===== config.mk =====
export PLATFORM = asap7
export DESIGN_NAME = trace_buffer
export DESIGN_NICKNAME = d
export VERILOG_FILES = /design/src/rtl/trace_buffer.sv
export SDC_FILE = /design/constraint.sdc
export NUM_CORES = 1
export LEC_CHECK = 0
export ABC_AREA = 1
export BUFFER_PORTS_ARGS = -buffer_cell BUFx4_ASAP7_75t_R
export CAP_MARGIN = 20
export CORE_MARGIN = 0.75
export CORE_UTILIZATION = 40
export CORNER = BC
export CTS_BUF_LIST = BUFx16f_ASAP7_75t_R
export DETAILED_ROUTE_END_ITERATION = 10
export GPL_TIMING_DRIVEN = 0
export PLACE_DENSITY_LB_ADDON = 0.1
export SLEW_MARGIN = 30
export SYNTH_ARGS = -nofsm -noshare
export SYNTH_HDL_FRONTEND = slang
export SYNTH_SLANG_ARGS = --single-unit

===== constraint.sdc =====
# times in ps, capacitances in fF
create_clock -name CLK -period 596 [get_ports CLK]
set_clock_uncertainty 15 [all_clocks]
set_input_delay 119.2 -clock CLK [delete_from_list [all_inputs] [get_ports CLK]]
set_output_delay 119.2 -clock CLK [all_outputs]
set_load 1 [all_outputs]

===== src/rtl/trace_buffer.sv =====
// Trace capture unit: records {PC, INSTR, RES} samples into a circular buffer,
// freezes on a PC-match trigger plus post-trigger window, and serves indexed reads.
module trace_buffer #(
  parameter int unsigned PC_W      = 8,
  parameter int unsigned DATA_W    = 32,
  parameter int unsigned DEPTH     = 16,
  parameter int unsigned POST_TRIG = 4,
  localparam int unsigned AW       = $clog2(DEPTH),
  localparam int unsigned EW       = PC_W + 2 * DATA_W
) (
  input  logic              CLK,
  input  logic              RST,
  input  logic              ARM,
  input  logic              STOP,
  input  logic              VALID,
  input  logic [PC_W-1:0]   S_PC,
  input  logic [DATA_W-1:0] S_INSTR,
  input  logic [DATA_W-1:0] S_RES,
  input  logic              TRIG_EN,
  input  logic [PC_W-1:0]   TRIG_PC,
  input  logic [AW-1:0]     RD_IDX,
  output logic [EW-1:0]     RD_DATA,
  output logic [1:0]        STATE,
  output logic [AW:0]       COUNT,
  output logic              OVERFLOW,
  output logic              TRIGGERED,
  output logic [AW-1:0]     TRIG_POS
);

  typedef enum logic [1:0] {
    IDLE  = 2'd0,
    ARMED = 2'd1,
    POST  = 2'd2,
    DONE  = 2'd3
  } state_t;

  localparam logic [AW:0]   FULL      = (AW+1)'(DEPTH);
  localparam logic [AW-1:0] POST_LOAD = AW'(POST_TRIG);

  logic [EW-1:0] mem [DEPTH];

  state_t        state, state_next;
  logic [AW-1:0] wr_ptr;
  logic [AW:0]   count;
  logic          overflow;
  logic          triggered;
  logic [AW-1:0] trig_slot;
  logic [AW-1:0] trig_pos;
  logic [AW-1:0] post_cnt;

  logic          clear;
  logic          do_write;
  logic          trig_hit;
  logic [AW-1:0] ptr_inc;
  logic [AW:0]   count_inc;
  logic [AW-1:0] oldest_after;
  logic [AW-1:0] slot_after;
  logic [AW-1:0] oldest_now;
  logic [AW-1:0] rd_slot;
  logic          rd_in_range;

  always_comb begin
    state_next = state;
    clear      = 1'b0;
    do_write   = 1'b0;
    trig_hit   = 1'b0;
    if (ARM) begin
      clear      = 1'b1;
      state_next = ARMED;
    end else if (STOP && (state == ARMED || state == POST)) begin
      state_next = DONE;
    end else if (VALID && state == ARMED) begin
      do_write = 1'b1;
      if (TRIG_EN && S_PC == TRIG_PC) begin
        trig_hit   = 1'b1;
        state_next = (POST_TRIG == 0) ? DONE : POST;
      end
    end else if (VALID && state == POST) begin
      do_write = 1'b1;
      if (post_cnt == AW'(1)) state_next = DONE;
    end
  end

  // Post-write geometry: TRIG_POS is recomputed relative to the oldest slot
  // as it will be after this write, so it stays correct while wrapping.
  always_comb begin
    ptr_inc      = wr_ptr + AW'(1);
    count_inc    = (count == FULL) ? count : count + (AW+1)'(1);
    oldest_after = (count_inc == FULL) ? ptr_inc : '0;
    slot_after   = trig_hit ? wr_ptr : trig_slot;
    oldest_now   = (count == FULL) ? wr_ptr : '0;
    rd_slot      = oldest_now + RD_IDX;
    rd_in_range  = ({1'b0, RD_IDX} < count);
  end

  always_ff @(posedge CLK) begin
    if (RST) begin
      state     <= IDLE;
      wr_ptr    <= '0;
      count     <= '0;
      overflow  <= 1'b0;
      triggered <= 1'b0;
      trig_slot <= '0;
      trig_pos  <= '0;
      post_cnt  <= '0;
    end else begin
      state <= state_next;
      if (clear) begin
        wr_ptr    <= '0;
        count     <= '0;
        overflow  <= 1'b0;
        triggered <= 1'b0;
        trig_slot <= '0;
        trig_pos  <= '0;
        post_cnt  <= '0;
      end else if (do_write) begin
        wr_ptr <= ptr_inc;
        count  <= count_inc;
        if (count == FULL) overflow <= 1'b1;
        if (trig_hit) begin
          triggered <= 1'b1;
          trig_slot <= wr_ptr;
          post_cnt  <= POST_LOAD;
        end else if (state == POST) begin
          post_cnt <= post_cnt - AW'(1);
        end
        if (trig_hit || triggered) trig_pos <= slot_after - oldest_after;
      end
    end
  end

  always_ff @(posedge CLK) begin
    if (!RST && do_write) mem[wr_ptr] <= {S_PC, S_INSTR, S_RES};
  end

  // Read uses pre-edge pointer/count, giving one cycle of latency.
  always_ff @(posedge CLK) begin
    if (RST)              RD_DATA <= '0;
    else if (rd_in_range) RD_DATA <= mem[rd_slot];
    else                  RD_DATA <= '0;
  end

  assign STATE     = state;
  assign COUNT     = count;
  assign OVERFLOW  = overflow;
  assign TRIGGERED = triggered;
  assign TRIG_POS  = trig_pos;

endmodule

==> results of run 1 <==
-- worst max-delay path, cell delays in order, from the launching register on --
cell	delay [ps]
DFFHQNx1	55
AND5x2	42
NAND2x1	15
OR2x2	22
FAx1	25
FAx1	23
XOR2x2	30
XOR2x2	24
BUFx2	39
INVx1	69
BUFx2	53
AOI21x1	22
OAI21x1	12
AOI21x1	17
-- Yosys cell counts (all sizes together) --
master and number:
OR4 1, NAND2 1271, AND3 9, INV 644
OR5 1, XNOR2 4, BUF 569, OAI21 292
AO21 460, NOR2 416, OA21 1096, OA22 1
NAND3 4, AND2 8, DFFHQN 1249, FA 3
OA211 3, NOR3 3, AND5 1, OAI22 3
AOI21 792, OR2 1, AO32 1, XOR2 14
AO22 1, OR3 2, AOI211 1
-- power breakdown --
group	total [uW]	switching, uW	internal (uW)
Clock	2470	1230	1240
Sequential	3390	72.9	3310
Combinational	800	480	320
-- flip-flops by register name, indices dropped and copies added (netlist names) --
name / cells
mem: 1152
RD_DATA: 72
COUNT: 5
TRIG_POS: 4
post_cnt: 4
trig_slot: 4
wr_ptr: 4
STATE: 2
OVERFLOW: 1
TRIGGERED: 1
-- worst max-delay path by stage --
stage	startpoint	end	slack [ps]
6_report	COUNT[1]	RD_DATA[0]	81
5_1_grt	COUNT[1]	RD_DATA[0]	73
4_1_cts	COUNT[4]	RD_DATA[16]	91
3_5_place_dp	RD_IDX[0]	RD_DATA[67]	65
3_3_place_gp	RD_IDX[0]	RD_DATA[67]	54
2_1_floorplan	RD_IDX[0]	RD_DATA[0]	199
-- logic make-up (layout without fill, tap and decap cells) --
group / count (synthesis) / in the layout / synth area share, %
DFF: 1249 / 1249 / 41.7
adders and majority gates: 3 / 3 / 0.0701
xor gates and xnor gates: 18 / 18 / 0.330
AOI/OAI and AO/OA: 2650 / 2650 / 32.0
buffers and inverters: 1213 / 1503 / 8.49
and+or+nand+nor: 1717 / 1717 / 17.4
-- area by class of cell --
| cell class | instances | area share (%) |
|---|---|---|
| plain buffers | 569 | 4.93 |
| clock buffers | 79 | 2.72 |
| clock inverters | 42 | 0.346 |
| inverters | 644 | 3.03 |
| multi-input cells | 4388 | 46.7 |
| flip-flops and latches | 1249 | 39.1 |
| well taps | 431 | 1.35 |
| repair buffers | 169 | 1.85 |
-- metal layers --
metal  up-vias  wire length (um)  share of wire, %
M3        3703             14000                48
M2       37276             12000                41
M7           -                 9             0.031
M5           5               469               1.6
M1       22548                 -                 -
M4         340              2750               9.4
M6           3                 2            0.0068
-- through the flow --
step                utilization, %  area [um^2]  total power, uW
detailed placement            41.6          903             4290
CTS                           43.0          932             6660
global route                  43.0          932             6770
floorplan                        -          874             4120
finish                        43.0          932             6650
global placement              41.6          903             4290
==> reports/metrics.csv, run 1 <==
metric,value,unit
total track usage,14.6,%
Root Buffer,BUFx16f,
Routability Congestion,0.596,
CTS tree,built,
most frequent cells in the layout,"1258 x NAND2x1, 1249 x DFFHQNx1, 1096 x OA21x2, 792 x AOI21x1, 645 x INVx1",
vias,63875,
Final Cycle Share,86.4,%
I/O pin cnt,175,
wire length per cell,3.86,um
fillers,11124,
Setup TNS,0,ps
M2 Use GR,35.7,%
first-pass GRT wire length,39200,um
Reg area,364,um^2
WHS Endpoint,post_cnt[3],
#FFs+latches synth,1249,
worst min-delay path startpoint,post_cnt[3],
Total Routed Length,29200,um
CP required,641,ps
"Area growth, synth to finish",6.68,%
measured slew at the worst slew-check pin,129,ps
register area share after synthesis,41.7,%
Setup Buffers After CTS,0,
Crit Path Class,flop to flop,
M3 Use GR,29.8,%
Final Hold Fails,0,
synthesized area per cell,0.128,um^2
number of global-route vias before repair,53282,
Die Ht,48.2,um
hold slack final,26.0,ps
Synth Instances,6850,
post-layout min period,515,ps
CTS resizes,0,
Clock Sinks,1249,
Worst slew margin,59.8,%
total nets after synthesis,6943,
GRT M4 Usage,3.79,%
n_diodes,0,
Reg2Reg Setup Slack,81,ps
Fmax,1940,MHz
total number of yosys warnings,1,
status,"complete, no violations",
Reg2Reg Depth,13,
final antenna-violating net count,0,
Inst Count DP,7450,
Cells on Worst Hold Path,1,
main area contributors after synthesis,"DFFHQNx1 42%, OA21x2 13%, NAND2x1 13%",
final setup vio count,0,
Worst setup SP type,flop,
Yosys top cell area share,41.7,%
DR pass1 iterations,4,
Crit. End Element,flop,
core area,0.00217,mm^2
"Clk Latency, worst-skew pair",77,ps
Pleak,0.616,uW
die width,48.2,um
maximum vdd ir drop,2850,uV
total congestion overflow,0,
DRC viols,0,
Synth Cell Area,874,um^2
most used routing layer,M2,
Vias/cell,8.44,
crit-path max FO,10,
Slew Limit Fails,0,
Post-DP HPWL,19800,um
largest net degree at the start of global routing,26,
CP arrival,560,ps
DR iter-0 viols,1011,
row count,172,
IO buf count,169,
Worst R2R Start,COUNT[1],
hold_buf cts,0,
die area,0.00233,mm^2
CTS max path bufs,3,
H-Tree Depth,3,
pwr dens,7140,mW/mm^2
Starting Density,40.3,%
setup ws final,80.8,ps
max-cap viol count,0,
"commonest non-fill, non-tap cell in the layout",NAND2x1,
multi-input logic area,435,um^2
post-synthesis cell type count,37,
Setup WS pre-CTS,65.0,ps
share of cells above drive strength 1,28.0,%
CTS clock-pin slew for the worst setup and hold paths,15,ps
cell taking the most area after synthesis,DFFHQNx1,
CTS buffer count,71,
Crit Reg-Reg Endpoint,RD_DATA[0],
HP Class,flop to flop,
Nets,7185,
final cell count without fillers,7571,
RSZ-0062 raised after global routing,false,
Note: power is estimated with default switching activity, not from simulation.
==> run 2, diff against run 1 <==
--- a/config.mk
+++ b/config.mk
@@ -6,7 +6,7 @@
 export NUM_CORES = 1
 export LEC_CHECK = 0
 export ABC_AREA = 1
-export BUFFER_PORTS_ARGS = -buffer_cell BUFx4_ASAP7_75t_R
+export BUFFER_PORTS_ARGS = -buffer_cell BUFx2_ASAP7_75t_R
 export CAP_MARGIN = 20
 export CORE_MARGIN = 0.75
 export CORE_UTILIZATION = 40
@@ -15,6 +15,7 @@
 export DETAILED_ROUTE_END_ITERATION = 10
 export GPL_TIMING_DRIVEN = 0
 export PLACE_DENSITY_LB_ADDON = 0.1
+export REMOVE_ABC_BUFFERS = 1
 export SLEW_MARGIN = 30
 export SYNTH_ARGS = -nofsm -noshare
 export SYNTH_HDL_FRONTEND = slang
==> run 2 against run 1 <==
- flip-flop and latch count is the same
- setup slack lost 23 ps
- clock-buffer cell count shrank 1
- maximum frequency shrank 4.2%
- global-route usage shrank 4.5 points
- largest power group unchanged
- final area grew 3.1%
- worst hold slack is essentially flat
- first-iteration DRC count shrank 23%
- wire length shrank 32%
- critical path depth grew 5
- sequential power is essentially flat
- largest cell class unchanged
==> reports/metrics.csv, run 2 (synthesis results as in run 1) <==
metric,value,unit
status,"complete, no violations",
share of cells above drive strength 1,26.1,%
crit-path max FO,25,
die area,0.00233,mm^2
fillers,10660,
total track usage,10.1,%
Reg2Reg Depth,18,
pwr dens,6880,mW/mm^2
DR iter-0 viols,781,
"commonest non-fill, non-tap cell in the layout",NAND2x1,
Fmax,1860,MHz
CTS resizes,0,
Cell Int Power,4910,uW
core area,0.00217,mm^2
Root Buffer,BUFx16f,
Reg2Reg Setup Slack,58,ps
cell mode on critical path,BUFx3,
Final Hold Fails,0,
DR pass1 iterations,4,
CP top delay family,buffers and inverters,
CP required,637,ps
H-Tree Depth,3,
Pleak,0.691,uW
Slew Limit Fails,0,
Setup WS pre-CTS,0.0239,ps
row count,172,
Flop pwr share,51.2,%
wire length per cell,2.69,um
Nets,6989,
Routability Congestion,0.521,
first-pass GRT wire length,29600,um
"Area growth, synth to finish",10.0,%
net load switching power,1710,uW
"slowest stage delay, CP",63,ps
HP Class,flop to flop,
DRC viols,0,
Comb pwr share,12.0,%
IO buf count,174,
"Power, Total",6620,uW
CP arrival,579,ps
final antenna-violating net count,0,
worst min-delay path startpoint,post_cnt[3],
clock group share of total power,36.8,%
Crit Path Class,flop to flop,
Die Ht,48.2,um
CTS buffer count,71,
Post-DP HPWL,13600,um
Clock Sinks,1249,
number of global-route vias before repair,50228,
largest register by flop count,mem,
max-cap viol count,0,
final setup vio count,0,
vias,56805,
WHS Endpoint,post_cnt[3],
Reg area,364,um^2
maximum vdd ir drop,3060,uV
CTS tree,built,
measured slew at the worst slew-check pin,108,ps
Vias/cell,7.69,
setup ws final,58.2,ps
total congestion overflow,0,
most frequent cells in the layout,"1255 x NAND2x1, 1249 x DFFHQNx1, 1096 x OA21x2, 792 x AOI21x1, 649 x INVx1",
CTS clock-pin slew for the worst setup and hold paths,15,ps
CTS max path bufs,3,
Worst setup SP type,flop,
post-layout min period,538,ps
Final Cycle Share,90.2,%
CP max-delay cell,FAx1,
multi-input logic area,435,um^2
Worst slew margin,66.2,%
largest net degree at the start of global routing,28,
switching share of power,25.8,%
Crit. End Element,flop,
Crit path buffers/inverters,10,
max FFs per register,1152,
Cells on Worst Hold Path,1,
Crit Reg-Reg Endpoint,RD_DATA[62],
I/O pin cnt,175,
n_diodes,0,
"Clk Latency, worst-skew pair",76,ps
worst path cell trace,"AND5x2, NAND2x1, OR2x2, FAx1, BUFx3, BUFx3, BUFx3, BUFx3, BUFx3, INVx3, BUFx16f, BUFx16f, BUFx16f, BUFx16f, OA21x2, OA21x2, OAI21x1, AOI21x1",
Starting Density,40.3,%
Total Routed Length,19800,um
RSZ-0062 raised after global routing,false,
die width,48.2,um
Worst R2R Start,COUNT[1],
-- run 2: power groups by stage --
stage	registers (uW)	clock network (uW)	logic, uW
floorplan	3490	0	1440
global placement	3500	0	2070
detailed placement	3500	0	799
CTS	3390	2470	801
global route	3390	2560	835
finish	3390	2430	795
-- run 2: worst reg2reg max path, stage delays in order, from the launching register on --
cell,delay (ps)
DFFHQNx1,54
AND5x2,42
NAND2x1,15
OR2x2,22
FAx1,63
BUFx3,32
BUFx3,19
BUFx3,18
BUFx3,18
BUFx3,19
INVx3,26
BUFx16f,28
BUFx16f,19
BUFx16f,25
BUFx16f,30
OA21x2,37
OA21x2,16
OAI21x1,8
AOI21x1,11
-- run 2: area by class of cell --
type                       instances  area share [%]
multi-input combinational       4388            45.3
sequential                      1249            37.9
timing repair buffer             542            9.57
inverter                         644            2.95
clock buffer                      78            2.60
tap                              431            1.31
clock inverter                    53           0.387
-- run 2: per-stage QoR --
step                      std cells  utilization (%)  instance area [um^2]  hold WS [ps]  TNS (ps)
after floorplan                6281                -                   828          24.2   -715550
after global placement         6886             39.3                   853          25.5  -1527160
after detailed placement       7253             43.0                   932          25.7         0
after CTS                      7384             44.3                   961          26.0         0
after global routing           7385             44.3                   961          27.2         0
final                          7385             44.3                   961          26.0         0
-- run 2: worst max-delay path by stage --
stage,startpoint,slack (ps),cells after the start,end
2_1_floorplan,RD_IDX[1],-9919,8,RD_DATA[14]
3_3_place_gp,RD_IDX[1],-20253,9,RD_DATA[10]
3_5_place_dp,RD_IDX[0],0.02,19,RD_DATA[43]
4_1_cts,COUNT[1],25,19,RD_DATA[26]
5_1_grt,COUNT[3],35,19,RD_DATA[62]
6_report,COUNT[1],58,18,RD_DATA[62]
-- run 2: layer usage --
metal  GRT usage, %  up-vias  wire [um]
M3             19.4     1864       9080
M5             1.72        2        407
M7                0        -          0
M6                0        0          0
M4             1.52      223       1070
M2             26.8    32550       9270
M1                -    22166          -
-- run 2: repair_timing --
item | in CTS | in global routing
setup buffers | 0 | 1
setup endpoints to repair | 0 | 8
hold buffers | 0 | 0
==> run 3, diff against run 2 <==
--- a/config.mk
+++ b/config.mk
@@ -6,13 +6,13 @@
 export NUM_CORES = 1
 export LEC_CHECK = 0
 export ABC_AREA = 1
-export BUFFER_PORTS_ARGS = -buffer_cell BUFx2_ASAP7_75t_R
 export CAP_MARGIN = 20
 export CORE_MARGIN = 0.75
 export CORE_UTILIZATION = 40
 export CORNER = BC
 export CTS_BUF_LIST = BUFx16f_ASAP7_75t_R
 export DETAILED_ROUTE_END_ITERATION = 10
+export DONT_BUFFER_PORTS = 1
 export GPL_TIMING_DRIVEN = 0
 export PLACE_DENSITY_LB_ADDON = 0.1
 export REMOVE_ABC_BUFFERS = 1
==> run 3 against run 2 <==
- die area unchanged
- critical path depth grew 1
- core utilization is 0.71 points lower
- final area fell by 1.6%
==> reports/metrics.csv, run 3 (synthesis results as in run 1) <==
metric,value,unit
n_diodes,0,
CTS max path bufs,3,
switching share of power,25.4,%
DR pass1 iterations,4,
die area,0.00233,mm^2
setup ws final,35.2,ps
CP required,637,ps
vias,55425,
total congestion overflow,0,
crit-path max FO,23,
CP top delay family,buffers and inverters,
Reg area,364,um^2
RSZ-0062 raised after global routing,false,
Total Routed Length,19600,um
Routability Congestion,0.518,
Starting Density,40.3,%
fillers,10497,
wire length per cell,2.72,um
Flop pwr share,52.2,%
core area,0.00217,mm^2
Crit Path Class,flop to flop,
"Area growth, synth to finish",8.26,%
measured slew at the worst slew-check pin,108,ps
worst path cell trace,"INVx2, AND5x2, NAND2x1, OR2x2, FAx1, FAx1, BUFx3, BUFx3, BUFx3, BUFx3, BUFx3, INVx3, BUFx16f, BUFx16f, BUFx16f, AOI21x1, AOI21x1, OAI21x1, AOI21x1",
Fmax,1780,MHz
Nets,6805,
Pleak,0.678,uW
post-layout min period,561,ps
maximum vdd ir drop,2780,uV
I/O pin cnt,175,
HP Class,flop to flop,
row count,172,
Post-DP HPWL,13400,um
clock group share of total power,36.5,%
CTS buffer count,71,
Setup TNS,0,ps
die width,48.2,um
Vias/cell,7.70,
cell mode on critical path,BUFx3,
net load switching power,1650,uW
Worst setup SP type,flop,
"commonest non-fill, non-tap cell in the layout",NAND2x1,
post-layout util,43.6,%
first-pass GRT wire length,29400,um
status,"complete, no violations",
DRC viols,0,
final setup vio count,0,
Cell Int Power,4840,uW
H-Tree Depth,3,
"slowest stage delay, CP",79,ps
CTS tree,built,
IO buf count,0,
final antenna-violating net count,0,
largest net degree at the start of global routing,29,
Clock Sinks,1249,
multi-input logic area,435,um^2
CP arrival,602,ps
share of cells above drive strength 1,24.1,%
Root Buffer,BUFx16f,
Final Cycle Share,94.1,%
Final Hold Fails,0,
most frequent cells in the layout,"1255 x NAND2x1, 1249 x DFFHQNx1, 1096 x OA21x2, 792 x AOI21x1, 646 x INVx1",
max-cap viol count,0,
Worst slew margin,66.3,%
Setup WS pre-CTS,-17.6,ps
DR iter-0 viols,664,
Crit. End Element,flop,
CP max-delay cell,FAx1,
Crit path buffers/inverters,10,
largest register by flop count,mem,
Slew Limit Fails,0,
total track usage,10.0,%
"Clk Latency, worst-skew pair",75,ps
number of global-route vias before repair,50009,
Comb pwr share,11.4,%
max FFs per register,1152,
CTS clock-pin slew for the worst setup and hold paths,14,ps
pwr dens,6870,mW/mm^2
Die Ht,48.2,um
## run 3: cell types whose count changed in the layout (fill, tap and decap cells not counted), moves of 2 or more
| cell | before | now |
|---|---|---|
| BUFx10 | 4 | 1 |
| BUFx12 | 5 | 7 |
| BUFx16f | 256 | 251 |
| BUFx2 | 174 | 0 |
| BUFx3 | 156 | 149 |
| INVx1 | 649 | 646 |
| INVx2 | 28 | 25 |
| INVx3 | 13 | 18 |
| INVx8 | 3 | 1 |
## run 3: layout make-up
cell class / count / share of cell area [%]
Sequential cell: 1249 / 38.5
Multi-Input combinational cell: 4388 / 46.0
Timing Repair Buffer: 358 / 8.22
Clock buffer: 75 / 2.54
Clock inverter: 49 / 0.359
Inverter: 644 / 3.00
Tap cell: 431 / 1.33
## run 3: worst paths after layout
kind	cells after the start	startpoint	slack (ps)	endpoint
setup / recovery	19	COUNT[4]	35	RD_DATA[23]
hold / removal	1	post_cnt[3]	26	post_cnt[3]
setup reg to reg	19	COUNT[4]	35	RD_DATA[23]
hold reg to reg	1	post_cnt[3]	26	post_cnt[3]
## run 3: metal layers
| metal | up-vias | share of wire [%] | wire [um] | global-route usage [%] |
|---|---|---|---|---|
| M6 | 0 | 0 | 0 | 0 |
| M3 | 1735 | 46 | 9020 | 19.4 |
| M5 | 0 | 2.3 | 449 | 1.57 |
| M7 | - | 0 | 0 | 0 |
| M4 | 247 | 5.2 | 1030 | 1.81 |
| M2 | 31652 | 46 | 9100 | 26.1 |
| M1 | 21791 | - | - | - |
## run 3: timing repair
item	4_1_cts	5_1_grt
setup buffers	2	0
setup endpoints to repair	2	0
hold buffers	0	0
resized for setup	0	0
## run 3: stage by stage
stage	std cells	cell area [um^2]	power, uW	hold slack (ps)
5_1_grt	7194	946	6660	22.0
3_5_place_dp	7068	918	4240	25.9
4_1_cts	7194	946	6550	12.8
2_1_floorplan	6281	828	4930	24.2
6_report	7194	946	6490	25.9
3_3_place_gp	6712	840	5540	25.4
## run 3: power by group through the flow
stage	sequential [uW]	clock, uW	combinational (uW)
6_report	3390	2370	737
5_1_grt	3390	2500	773
4_1_cts	3390	2410	742
3_5_place_dp	3500	0	740
3_3_place_gp	3500	0	2040
2_1_floorplan	3490	0	1440
